--- src/rtl/lut_prog_pkg.sv ---
// Shared types and sizing helpers for the programmable LUT neuron.
package lut_prog_pkg;

  typedef enum logic [1:0] {
    ST_IDLE  = 2'd0,
    ST_LOAD  = 2'd1,
    ST_READY = 2'd2,
    ST_ERR   = 2'd3
  } state_e;

  // Number of table entries addressed by an IN_BITS index.
  function automatic int unsigned calc_depth(input int unsigned in_bits);
    return 32'(1) << in_bits;
  endfunction

  // Number of config words needed to fill the whole table.
  function automatic int unsigned calc_nwords(input int unsigned in_bits,
                                              input int unsigned out_bits,
                                              input int unsigned word_w);
    return (calc_depth(in_bits) * out_bits) / word_w;
  endfunction

  // Bit width needed to index n items, never less than one bit.
  function automatic int unsigned clog2_min1(input int unsigned n);
    return (n > 1) ? $clog2(n) : 1;
  endfunction

endpackage

--- src/rtl/lut_prog_table.sv ---
// Flop-array truth table: word-wide write port, registered entry-wide read port.
module lut_prog_table
  import lut_prog_pkg::*;
#(
  parameter int unsigned IN_BITS  = 6,
  parameter int unsigned OUT_BITS = 1,
  parameter int unsigned WORD_W   = 8,
  parameter int unsigned PTR_W    = 3
) (
  input  logic                clk,
  input  logic                rst_n,
  input  logic                i_wr_en,
  input  logic [PTR_W-1:0]    i_wr_ptr,
  input  logic [WORD_W-1:0]   i_wr_data,
  input  logic                i_rd_en,
  input  logic [IN_BITS-1:0]  i_rd_idx,
  output logic [OUT_BITS-1:0] o_rd_data
);

  localparam int unsigned DEPTH = calc_depth(IN_BITS);
  localparam int unsigned MEM_W = DEPTH * OUT_BITS;
  localparam int unsigned AW    = clog2_min1(MEM_W);

  logic [MEM_W-1:0]    r_mem;
  logic [OUT_BITS-1:0] r_rd_data;
  logic [AW-1:0]       w_wr_base;
  logic [AW-1:0]       w_rd_base;

  assign w_wr_base = AW'(i_wr_ptr) * AW'(WORD_W);
  assign w_rd_base = AW'(i_rd_idx) * AW'(OUT_BITS);
  assign o_rd_data = r_rd_data;

  // Table storage; reset clears every entry.
  always_ff @(posedge clk or negedge rst_n) begin
    if (!rst_n) begin
      r_mem <= '0;
    end else if (i_wr_en) begin
      r_mem[w_wr_base +: WORD_W] <= i_wr_data;
    end
  end

  // Registered read; holds the last result when no read is requested.
  always_ff @(posedge clk or negedge rst_n) begin
    if (!rst_n) begin
      r_rd_data <= '0;
    end else if (i_rd_en) begin
      r_rd_data <= r_mem[w_rd_base +: OUT_BITS];
    end
  end

endmodule

--- src/rtl/lut_neuron_prog.sv ---
// Run-time programmable truth-table neuron: config-stream loader plus one-cycle lookup.
module lut_neuron_prog
  import lut_prog_pkg::*;
#(
  parameter int unsigned IN_BITS  = 6,
  parameter int unsigned OUT_BITS = 1,
  parameter int unsigned WORD_W   = 8
) (
  input  logic                clk,
  input  logic                rst_n,
  input  logic                cfg_start,
  input  logic                cfg_valid,
  output logic                cfg_ready,
  input  logic [WORD_W-1:0]   cfg_data,
  input  logic                cfg_last,
  output logic                cfg_done,
  output logic                cfg_err,
  output logic                tbl_ok,
  input  logic                in_valid,
  input  logic [IN_BITS-1:0]  in_data,
  output logic                out_valid,
  output logic [OUT_BITS-1:0] out_data
);

  localparam int unsigned NWORDS = calc_nwords(IN_BITS, OUT_BITS, WORD_W);
  localparam int unsigned PTR_W  = clog2_min1(NWORDS);

  state_e           r_state;
  state_e           w_state_nxt;
  logic [PTR_W-1:0] r_ptr;
  logic             r_cfg_done;
  logic             r_out_valid;
  logic             w_accept;
  logic             w_final;
  logic             w_lookup;

  // A word is never taken in a cfg_start cycle, so a restart always begins at word 0.
  assign w_accept = (r_state == ST_LOAD) && cfg_valid && !cfg_start;
  assign w_final  = (r_ptr == PTR_W'(NWORDS - 1));
  assign w_lookup = (r_state == ST_READY) && in_valid && !cfg_start;

  // State register.
  always_ff @(posedge clk or negedge rst_n) begin
    if (!rst_n) begin
      r_state <= ST_IDLE;
    end else begin
      r_state <= w_state_nxt;
    end
  end

  // Next-state logic; cfg_start overrides everything and restarts the load.
  always_comb begin
    w_state_nxt = r_state;
    if (cfg_start) begin
      w_state_nxt = ST_LOAD;
    end else if (w_accept) begin
      if (cfg_last && w_final) begin
        w_state_nxt = ST_READY;
      end else if (cfg_last != w_final) begin
        w_state_nxt = ST_ERR;
      end
    end
  end

  // State-decoded outputs; cfg_ready also drops combinationally under cfg_start.
  always_comb begin
    cfg_ready = 1'b0;
    tbl_ok    = 1'b0;
    cfg_err   = 1'b0;
    case (r_state)
      ST_LOAD:  cfg_ready = !cfg_start;
      ST_READY: tbl_ok    = 1'b1;
      ST_ERR:   cfg_err   = 1'b1;
      default:  ;
    endcase
  end

  // Word pointer; stops at the final word since that word always leaves LOAD.
  always_ff @(posedge clk or negedge rst_n) begin
    if (!rst_n) begin
      r_ptr <= '0;
    end else if (cfg_start) begin
      r_ptr <= '0;
    end else if (w_accept && !cfg_last && !w_final) begin
      r_ptr <= r_ptr + 1'b1;
    end
  end

  // Load-complete pulse and lookup-valid flag.
  always_ff @(posedge clk or negedge rst_n) begin
    if (!rst_n) begin
      r_cfg_done  <= 1'b0;
      r_out_valid <= 1'b0;
    end else begin
      r_cfg_done  <= w_accept && cfg_last && w_final;
      r_out_valid <= w_lookup;
    end
  end

  assign cfg_done  = r_cfg_done;
  assign out_valid = r_out_valid;

  lut_prog_table #(
    .IN_BITS  (IN_BITS),
    .OUT_BITS (OUT_BITS),
    .WORD_W   (WORD_W),
    .PTR_W    (PTR_W)
  ) u_table (
    .clk       (clk),
    .rst_n     (rst_n),
    .i_wr_en   (w_accept),
    .i_wr_ptr  (r_ptr),
    .i_wr_data (cfg_data),
    .i_rd_en   (w_lookup),
    .i_rd_idx  (in_data),
    .o_rd_data (out_data)
  );

endmodule

--- config.mk ---
export PLATFORM = ihp-sg13g2
export DESIGN_NAME = lut_neuron_prog
export DESIGN_NICKNAME = d
export VERILOG_FILES = /design/src/rtl/lut_prog_pkg.sv /design/src/rtl/lut_prog_table.sv /design/src/rtl/lut_neuron_prog.sv
export SDC_FILE = /design/constraint.sdc
export NUM_CORES = 1
export LEC_CHECK = 0
export BUFFER_PORTS_ARGS = -buffer_cell sg13g2_buf_2
export CAP_MARGIN = 20
export CORE_ASPECT_RATIO = 1.4
export CORE_MARGIN = 22
export CORE_UTILIZATION = 50
export CTS_CLUSTER_DIAMETER = 30
export DETAILED_ROUTE_END_ITERATION = 10
export PLACE_DENSITY = 0.74
export SETUP_SLACK_MARGIN = 0.5
export SYNTH_ARGS = -nofsm -noshare
export SYNTH_HDL_FRONTEND = slang
export SYNTH_SLANG_ARGS = --single-unit
export TNS_END_PERCENT = 5
--- constraint.sdc ---
create_clock -name clk -period 1.3 [get_ports clk]
set_input_delay 0.26 -clock clk [delete_from_list [all_inputs] [get_ports clk]]
set_output_delay 0.26 -clock clk [all_outputs]
set_load 0.05 [all_outputs]
# After elaboration in Yosys (flattened, before gate mapping)
# Index checks and enable logic that the tools add are counted.
[totals]
reg_bits = 72
inputBits = 20
out_inout_bits = 6
word_cells = 42
[op_classes]
add_sub_neg = 2
n_eq_ne = 5
shift = 3
muxes = 10
n_reduce_logical = 16
[op_table]
columns = ["operator", "n"]
rows = [
  ["64-bit bitwise mux", 1],
  ["8-bit by 8-bit variable shift with 64-bit output, first input constant", 1],
  ["64-bit by 7-bit indexed part select with 1-bit output", 1],
  ["8-bit by 8-bit indexed part select with 64-bit output", 1],
  ["1-bit logical AND", 9],
  ["2-bit 2-to-1 mux", 4],
  ["6-bit negation with 8-bit output", 1],
  ["3-bit 2-to-1 mux", 2],
  ["2-bit equality test, second input constant", 2],
  ["2-bit nonzero test", 2],
  ["3-bit by 1-bit adder with 3-bit output, second input constant", 1],
  ["3-bit equality test, second input constant", 1],
  ["1-bit zero test", 3],
  ["1-bit 2-to-1 mux", 3],
  ["3-bit nonzero test", 1],
  ["2-bit by 1-bit equality test with 1-bit output, second input constant", 1],
  ["2-bit AND reduction", 1],
  ["1-bit != test", 1],
]

# Logic depth before layout (Yosys ltp)
# Gate-level depths: netlist of the first run.
[depth]
depth_word = 7
depth_mapped = 7
ltp_nobuf = 5

# Hierarchy
# Synthesis of the first run repeated with hierarchy kept, for this count alone.
[unflattened]
hier_cells = 244
area_unflattened_um2 = 6257.9
[by_module_without_submodules]
columns = ["module", "n_inst", "cells_per_inst", "area_per_inst_um2"]
rows = [
  ["lut_prog_table", 1, 208, 5631.9],
  ["lut_neuron_prog", 1, 36, 626.0],
]

# Worst setup path before layout of the first run
# OpenSTA, ideal clock, no wires.
[synth_timing]
kind = "register to register"
startpoint = "reg r_state[0]"
endpoint = "reg r_ptr[1]"
setup_time_ps = 122
arrival_time_ps = 1225
required_ps = 1178
path_slack_ps = -47
stages_incl_launch_ff = 6
n_path_buf = 0
path_cell_list = "dfrbpq_1 inv_1 nor3_1 nand4_1 xor2_1 nor2_1"
[synth_between]
elab_chain_cells = 6
[synth_lines]
columns = ["element", "line", "source"]
rows = [
  ["start: declaration", "lut_neuron_prog.sv:28", "state_e r_state;"],
  ["start signal: assignment", "lut_neuron_prog.sv:47", "r_state <= w_state_nxt;"],
  ["2-bit by 1-bit equality test with 1-bit output", "lut_neuron_prog.sv:38", "assign w_accept = (r_state == ST_LOAD) && cfg_valid && !cfg_start;"],
  ["1-bit logical AND (2 in series)", "lut_neuron_prog.sv:38", ""],
  ["1-bit logical AND (2 in series)", "lut_neuron_prog.sv:84", "end else if (w_accept && !cfg_last && !w_final) begin"],
  ["2-bit nonzero test (no source line)", "n/a", ""],
  ["end signal: assignment", "lut_neuron_prog.sv:85", "r_ptr <= r_ptr + 1'b1;"],
  ["end: declaration", "lut_neuron_prog.sv:30", "logic [PTR_W-1:0] r_ptr;"],
]
# Every way passes these cells.
# A chain may end at the register's enable or synchronous reset.

# Worst setup path after layout of the first run
[layout_timing]
startpoint = "reg r_state[1]"
endpoint = "reg u_table.r_mem[39]"
[layout_between]
elab_chain_cells = 3
[layout_lines]
columns = ["element", "line", "source"]
rows = [
  ["2-bit by 1-bit equality test with 1-bit output", "lut_neuron_prog.sv:38", ""],
  ["1-bit logical AND (2 in series)", "lut_neuron_prog.sv:38", ""],
  ["end signal: indexed assignment", "lut_prog_table.sv:38", "r_mem[w_wr_base +: WORD_W] <= i_wr_data;"],
  ["end: declaration", "lut_prog_table.sv:24", "logic [MEM_W-1:0] r_mem;"],
]
# Every way passes these cells.

==> metrics.txt, run 1 <==
number of max-cap violations 0; first-pass iteration count of the detailed router 6; drt total wl 10400 um; largest family of logic cells by synthesized area multiplexers; Rel. slew slack 91.9%; Compound-Gate Fraction of Synth Area 2.16%; XOR/XNOR Fraction of Synth Area 0.480%; antenna violations before repair 0; kind of end point of the critical path flip-flop; Die Ht 174 um; hpwl dp 7560 um; Setup TNS Final 0 ns; vias per cell 6.78; Avg Cell Area, Syn 26.7 um2; PwrDens 726 nW/um2; most area-consuming cells after synthesis dfrbpq_1 58%, mux2_1 20%, mux4_1 9.5%, nor2_2 1.3%, and2_1 0.75%; sequential share of the synthesized area 58.4%; Post-Place Cells 274; endpoints failing setup 0; crit path DAT 1.32 ns; post-cts hold buffer count 0; Core Area 11900 um2; die footprint 23800 um2; vias in the first global route 2299; largest net degree at the start of global routing 17; syn_nets 246; total congestion overflow 0; Initial Utilization 50.7%; first-pass GRT wire length 16300 um; crit path cell chain nor2_2 -> nand4_1 -> buf_1 -> nor3_2 -> buf_2 -> mux2_1; Synth Warn # 1; post-detailed-route count of antenna-violating nets 0; Num Clock Sinks 72; DR WL Metal4 115 um; Crit-path slowest cell dfrbpq_2; Die X 137 um; Routed Metal2 length 6100 um; Residual DRC 0; I/O Pins 26; H-tree levels 4; final hold vios 0; CTS root buffer buf_4; Post-Synthesis Cells 226; peak supply drop 7830 uV; Slew @ Worst Pin 0.203 ns; post-synthesis simple-gate area fraction 7.30%; tap cells 0; clock period minus worst slack 1.11 ns; CTS tree built; Critical Path Fanout Max 5; Metal3 wire len 4190 um; startpoint types flip-flop; RSZ-0062 raised after global routing true; outcome complete, but fails checks; diode count 0; Pwr Total 5.14 mW; CP Class reg2reg; # rows 34; buffers added on ports 25; Hold Crit Class in2reg; most used flip-flop cell after synthesis dfrbpq_1; Clock transition at path regs 0.03 ns; worst-skew pair later-pin latency 0.33 ns; Final Instance Count excl. Fillers 305; clk_skew 0.00586 ns; Peak Freq 902 MHz; top cells by count, synth 72 x dfrbpq_1, 68 x mux2_1, 15 x mux4_1, 7 x nor2_2, 6 x nor2_1; synth unique cells 29; RePlAce Congestion 0.494; Tcrit/Tclk final 85.3%; slowest cell delay on critical path 0.21 ns; share of cells above drive strength 1 24.9%; Critical Path RT 1.51 ns; CTS buffer count 17; Routed WL per cell 34.1 um; max-slew violations 0; CTS max path bufs 2; synthesis-to-finish area growth 17.1%; Synth top area share 58.4%; failing checks fanout limit; register bit total from synthesis 72; area leader, netlist dfrbpq_1; Iter 0 DRT Violations 106; synthesized cell area 6040 um2; proportion of synthesized area in mux cells 29.9%; LEAKAGE 349 nW; nets 319; most frequent cell after synthesis dfrbpq_1; global-route usage over all layers 6.31%; max-fanout violation count 1; vias 2069
routing by layer:
layer	vias to the layer above	track usage (%)	share of wire [%]
Metal2	968	17.3	59
Metal3	32	9.08	40
Metal5	-	0	0
Metal4	0	0	1.1
Metal1	1069	-	-
logic make-up (layout without fill, tap and decap cells):
group	Yosys count	in the layout
xor+xnor	2	2
compound gates	12	12
mux	83	83
simple gates	45	45
buf+inv	12	91
flops	72	72
where the power goes:
part | switching [mW] | internal, mW | total (mW)
Combinational | 0.149 | 0.211 | 0.360
Sequential | 0.0545 | 3.19 | 3.24
Clock | 0.590 | 0.944 | 1.53
Total | 0.794 | 4.34 | 5.14
registers in the layout (all words and copies together) (netlist names):
| signal | flops |
|---|---|
| u_table.r_mem | 64 |
| r_state | 2 |
| out_valid | 1 |
| cfg_done | 1 |
| u_table.o_rd_data | 1 |
| r_ptr | 3 |
timing repair:
item / in CTS / in global routing
pin swaps: 5 / 1
gates resized for setup: 11 / 0
cloned: 0 / 0
setup buffers: 6 / 0
endpoints found under the hold margin: 0 / 0
endpoints found under the setup margin: 76 / 77
metrics by stage:
stage | area, um2 | hold WS [ns] | utilization (%) | worst slack, ns
detailed placement | 6530 | 0.312 | 54.8 | 0.0264
floorplan | 6050 | 0.280 | - | 0.0674
CTS | 7070 | 0.0793 | 59.4 | 0.198
finish | 7070 | 0.101 | 59.4 | 0.191
global route | 7070 | 0.0719 | 59.4 | 0.111
global placement | 6530 | 0.308 | 54.8 | 0.0325
cell usage in the layout (no fill, tap or decap), types with 3 or more instances in the layout:
master	count
and2_1	5
buf_8	24
nor2_1	6
nor3_2	3
buf_1	17
nor2b_1	5
a22oi_1	3
a221oi_1	3
nand2_1	3
inv_1	11
buf_4	5
mux2_1	68
buf_2	33
nand2b_1	5
mux4_1	15
nor2_2	7
o21ai_1	4
dfrbpq_1	70
area by class of cell:
type                       instances  area [um2]
inverter                           4        23.6
clock inverter                     8        43.5
timing repair buffer              62         670
sequential                        72        3530
multi-input combinational        142        2410
clock buffer                      17         392
fill                             586        4830
worst max-delay path, delay by kind of cell, from the launching register on:
family                 cells  cell delay, ns
buffers and inverters      2            0.29
DFF                        1            0.21
muxes                      1            0.17
and+or+nand+nor            3            0.32
final timing paths:
check	startpoint	to	slack, ns	cells past startpoint
worst max-delay path	r_state[1]	u_table.r_mem[39]	0.19	6
worst min-delay path	cfg_last	cfg_done	0.10	2
worst max register to register	r_state[1]	u_table.r_mem[39]	0.19	6
worst min register to register	r_ptr[2]	r_ptr[2]	0.31	2
max in group asynchronous	rst_n	u_table.r_mem[45]	0.67	3
min in group asynchronous	rst_n	u_table.r_mem[27]	0.17	1
No activity file was read; power rests on OpenSTA's default activity.
==> inputs of run 2 (changes only) <==
CORE_MARGIN = 20   (was 22)
==> run 2 against run 1 <==
The run still ends with fanout limit unresolved. Final cell count is the same. Sequential cell count is the same. Sequential power is essentially flat. First-iteration DRC count shrank 16%. Die area shrank 5.2%. Fmax grew 1.4%. Clock power is essentially flat. Register-to-register slack gained 0.02 ns. Clock skew shrank 0.0029 ns. Combinational power shrank 1%.
==> metrics.txt, run 2 (synthesis results as in run 1) <==
number of max-cap violations 0 (unchanged); diode count 0 (unchanged); net load switching power 0.782 mW (-1.5%); global-route usage over all layers 6.58% (+0.27 points); nets 319 (unchanged); outcome complete, but fails checks; Tcrit/Tclk final 84.1% (-1.2 points); vias per cell 6.76 (-0.39%); Iter 0 DRT Violations 89 (-16%); max-slew violations 0 (unchanged); clk_skew 0.00300 ns (-0.00286 ns); Hold Crit Class in2reg; post-detailed-route count of antenna-violating nets 0 (unchanged); first-pass GRT wire length 15700 um (-3.5%); commonest cells after routing, fill and taps aside 70 x dfrbpq_1, 68 x mux2_1, 32 x buf_2; endpoints failing setup 0 (unchanged); Critical Path RT 1.52 ns (about the same); Clock transition at path regs 0.03 ns (about the same); failing checks fanout limit; pre-CTS WS 0.0234 ns (-0.00296 ns); fin worst setup slack 0.207 ns (+0.0157 ns); post-cts hold buffer count 0 (unchanged); Routed Metal2 length 5810 um (-4.8%); Logic pwr share 6.9% (about the same); Switching Share 15.3% (-0.19 points); Min Hold Slack 0.0999 ns (-0.000652 ns); startpoint types flip-flop; Reg power frac 63.3% (+0.2 points); first-pass iteration count of the detailed router 4 (-2); RePlAce Congestion 0.489 (-0.97%); Initial Utilization 52.3% (+1.5 points); H-tree levels 4 (unchanged); number of flip-flops under the largest register name 64 (unchanged); hpwl dp 7330 um (-3.0%); crit path DAT 1.31 ns (about the same); CP Class reg2reg; Routed WL per cell 32.9 um (-3.4%); Pint 4.34 mW (about the same); Metal3 wire len 4140 um (-0.98%); buffers added on ports 25 (unchanged); largest net degree at the start of global routing 17 (unchanged); peak supply drop 5550 uV (-29%); CTS root buffer buf_4; synthesis-to-finish area growth 17.2% (about the same); final hold vios 0 (unchanged); Top reg by flops u_table.r_mem; Design Area, Final 7080 um2 (about the same); DR WL Metal4 96 um (-17%); CTS tree built; Pwr Total 5.12 mW (-0.22%); Core Area 11600 um2 (-2.9%); drt total wl 10000 um (-3.4%); I/O Pins 26 (unchanged); Critical Path Fanout Max 8 (+3); die footprint 22600 um2 (-5.2%); total congestion overflow 0 (unchanged); CTS max path bufs 2 (unchanged); LEAKAGE 333 nW (-4.5%); Rel. slew slack 90.6% (-1.3 points); tap cells 0 (unchanged); r2r setup slk 0.21 ns (+0.02 ns); Slew @ Worst Pin 0.237 ns (+0.0336 ns); Num Clock Sinks 72 (unchanged); Residual DRC 0 (unchanged); most common cell after layout, fill and taps aside dfrbpq_1; worst-skew pair later-pin latency 0.33 ns (about the same); PwrDens 724 nW/um2 (-0.30%); Regs by FF count u_table.r_mem (64), r_ptr (3), r_state (2); vias 2061 (-0.39%); clock power share 29.8% (about the same); vias in the first global route 2198 (-4.4%); CTS buffer count 17 (unchanged); max-fanout violation count 1 (unchanged); Placed Area 6550 um2 (+0.33%); Die X 133 um (-2.9%); Die Ht 170 um (-2.3%); RSZ-0062 raised after global routing true; antenna violations before repair 0 (unchanged); # rows 33 (-2.9%); clock period minus worst slack 1.09 ns (-0.0157 ns); share of cells above drive strength 1 24.9% (unchanged); Peak Freq 915 MHz (+1.4%); kind of end point of the critical path flip-flop; Setup TNS Final 0 ns (unchanged)
run 2: path summary, 6_finish.rpt:
check / startpoint / end / cells after the start
min in group asynchronous: rst_n / r_ptr[0] / 1
worst max register to register: r_state[1] / u_table.r_mem[0] / 6
max in group asynchronous: rst_n / u_table.r_mem[44] / 3
worst min register to register: u_table.r_mem[14] / u_table.r_mem[14] / 1
worst min-delay path: cfg_last / cfg_done / 2
worst max-delay path: r_state[1] / u_table.r_mem[0] / 6
run 2: cell type report:
class	instances	area (um2)
timing repair buffer	62	675
inverter	4	23.6
clock buffer	17	392
multi-input combinational	142	2410
clock inverter	8	43.5
fill	534	4480
sequential	72	3530
run 2: power groups by stage:
stage / Clock [mW] / Combinational [mW] / Sequential [mW]
after floorplan: 0 / 0.228 / 3.25
after global placement: 0 / 0.343 / 3.27
after detailed placement: 0 / 0.350 / 3.27
after CTS: 1.54 / 0.356 / 3.24
after global routing: 1.64 / 0.380 / 3.25
final: 1.53 / 0.355 / 3.24
run 2: critical path: stages, from the launching register on:
cell and delay, ns:
dfrbpq_2 0.21, nor2_2 0.07, nand3_1 0.12, or2_2 0.20, nor3_2 0.10, buf_8 0.12, mux2_1 0.16
run 2: per-stage QoR:
step                      util (%)  std cells
after CTS                     61.2        305
final                         61.3        305
after global placement        56.7        275
after global routing          61.3        305
after detailed placement      56.7        275
after floorplan                  -        226
run 2: timing repair:
action | CTS | global route
pin swaps | 4 | 3
setup buffers | 5 | 0
endpoints found under the setup margin | 76 | 77
endpoints found under the hold margin | 0 | 0
resized for setup | 9 | 2
run 2: routing by layer:
layer | up-vias | part of all wire (%) | global-route usage [%]
Metal5 | - | 0 | 0
Metal4 | 0 | 0.96 | 0
Metal3 | 21 | 41 | 9.58
Metal2 | 967 | 58 | 17.8
Metal1 | 1073 | - | -
==> inputs of run 3 (changes only) <==
clock period = 0.9 ns   (was 1.3 ns; I/O delays follow)
==> run 3 against run 2 <==
The flow finishes with violations (fanout limit, setup timing). Count of clock-buffer cells in the layout is 7 higher. First-iteration DRC count increased by 30%. Clock skew up 0.0012 ns. Sequential cell count unchanged. Total power up 48%. Sequential share of layout area fell by 3.7 points. Hold slack got worse by 0.074 ns. Clock power grew 54%. Combinational power grew 61%. Sequential power up 44%. Via count is 6.0% higher. Largest cell class unchanged.
==> metrics.txt, run 3 (synthesis results as in run 1) <==
Initial Utilization 52.3% (unchanged); vias in the first global route 2445 (+11%); first-pass iteration count of the detailed router 4 (unchanged); synthesis-to-finish area growth 26.8%; Die Ht 170 um (unchanged); DR WL Metal4 115 um (+20%); Critical Path Fanout Max 3 (-5); drt total wl 10600 um (+5.9%); first-pass GRT wire length 16700 um (+6.1%); endpoints failing setup 71 (+71); crit path cell chain buf_1 -> buf_2 -> nor3_2 -> buf_2 -> buf_8; global-route usage over all layers 6.95% (+0.37 points); Die X 133 um (unchanged); Critical path buffers and inverters 4 (+3); family with the most delay on the worst path buffers and inverters; fin worst setup slack -0.245 ns (-0.452 ns); vias per cell 6.22 (-7.9%); Tcrit/Tclk final 127%; diode count 0 (unchanged); buffers added on ports 25 (unchanged); most common cell after layout, fill and taps aside mux2_1; number of flip-flops under the largest register name 64 (unchanged); Metal3 wire len 4150 um (+0.22%); tap cells 0 (unchanged); LEAKAGE 303 nW (-8.9%); Pwr Total 7.61 mW (+48%); # rows 33 (unchanged); Core Area 11600 um2 (unchanged); Crit-path slowest cell dfrbpq_2; CTS root buffer buf_4; max-fanout violation count 1 (unchanged); kind of end point of the critical path output port; share of cells above drive strength 1 27.4% (+2.4 points); most used cell, CP buf_2; clock period minus worst slack 1.15 ns; Clock transition at path regs 0.03 ns (about the same); PwrDens 994 nW/um2 (+37%); clk_skew 0.00423 ns (+0.00124 ns); Peak Freq 873 MHz; H-tree levels 4 (unchanged); nets 358 (+12%); startpoint types flip-flop; Rel. slew slack 92.1% (+1.6 points); RePlAce Congestion 0.492 (+0.53%); post-detailed-route count of antenna-violating nets 0 (unchanged); largest net degree at the start of global routing 17 (unchanged); CTS max path bufs 2 (unchanged); Critical Path RT 0.72 ns (-0.80 ns); number of max-cap violations 0 (unchanged); RSZ-0062 raised after global routing true; Regs by FF count u_table.r_mem (64), r_ptr (3), r_state (2); peak supply drop 9280 uV (+67%); Top reg by flops u_table.r_mem; hpwl dp 7710 um (+5.2%); vias 2184 (+6.0%); Hold Crit Class in2reg; pre-CTS WS -0.301 ns (-0.325 ns); commonest cells after routing, fill and taps aside 68 x mux2_1, 66 x dfrbpq_1, 52 x buf_1; crit path DAT 0.97 ns (-0.34 ns); Slew @ Worst Pin 0.197 ns (-0.0395 ns); CTS tree built; antenna violations before repair 0 (unchanged); CP Class reg2out; worst-skew pair later-pin latency 0.34 ns (about the same); failing checks fanout limit, setup timing; I/O Pins 26 (unchanged); slowest cell delay on critical path 0.18 ns (-0.03 ns); Routed Metal2 length 6380 um (+9.8%); CTS buffer count 17 (unchanged); final hold vios 0 (unchanged); Residual DRC 0 (unchanged); total congestion overflow 0 (unchanged); die footprint 22600 um2 (unchanged); Setup TNS Final -9.04 ns (-9.04 ns); outcome complete, but fails checks; Num Clock Sinks 72 (unchanged); Routed WL per cell 30.3 um (-7.9%); max-slew violations 0 (unchanged); Iter 0 DRT Violations 116 (+30%)
==> run 3: cell count changes in the layout (fill, tap and decap cells not counted), moves of 2 or more <==
cell	previous run	this run
buf_1	17	52
buf_8	24	38
dfrbpq_1	70	66
dfrbpq_2	2	6
buf_4	6	3
nor2b_1	5	3
nor2b_2	0	2
==> run 3: per-stage QoR <==
step | hold slack [ns] | cells | utilization, % | area (um2)
4_1_cts | 0.0190 | 351 | 66.0 | 7630
2_1_floorplan | 0.236 | 226 | - | 6050
3_5_place_dp | 0.311 | 315 | 60.3 | 6970
3_3_place_gp | 0.308 | 315 | 60.3 | 6970
6_report | 0.0257 | 351 | 66.3 | 7660
5_1_grt | 0.00960 | 351 | 66.3 | 7660
==> run 3: final cells by class <==
| type | instances | area [um2] |
|---|---|---|
| Multi-Input combinational cell | 142 | 2450 |
| Inverter | 4 | 23.6 |
| Clock inverter | 8 | 43.5 |
| Fill cell | 531 | 3900 |
| Clock buffer | 24 | 443 |
| Timing Repair Buffer | 101 | 1160 |
| Sequential cell | 72 | 3540 |
==> run 3: per-layer routing <==
layer	up-vias	track usage, %	part of all wire [%]
Metal5	-	0	0
Metal4	0	0	1.1
Metal3	25	9.92	39
Metal2	1007	19.1	60
Metal1	1152	-	-
==> run 3: what timing repair did <==
| action | 4_1_cts | 5_1_grt |
|---|---|---|
| setup buffers | 4 | 0 |
| gates resized for setup | 23 | 8 |
| setup endpoints to repair | 78 | 84 |
| pin swaps | 11 | 0 |
| cloned | 0 | 0 |
| hold buffers | 0 | 0 |
==> run 3: worst paths after layout <==
check | startpoint | to | cells after the start | slack, ns
setup / recovery | r_state[1] | cfg_ready | 5 | -0.25
hold / removal | cfg_last | cfg_done | 2 | 0.03
setup reg to reg | r_state[1] | u_table.r_mem[1] | 7 | -0.19
hold reg to reg | u_table.r_mem[60] | u_table.r_mem[60] | 1 | 0.32
max in group asynchronous | rst_n | u_table.o_rd_data | 3 | 0.50
min in group asynchronous | rst_n | u_table.r_mem[16] | 1 | 0.08
==> run 3: power by group <==
group	switching (mW)	internal, mW
clock	0.904	1.45
combinational	0.229	0.341
sequential	0.0776	4.60
total	1.21	6.40
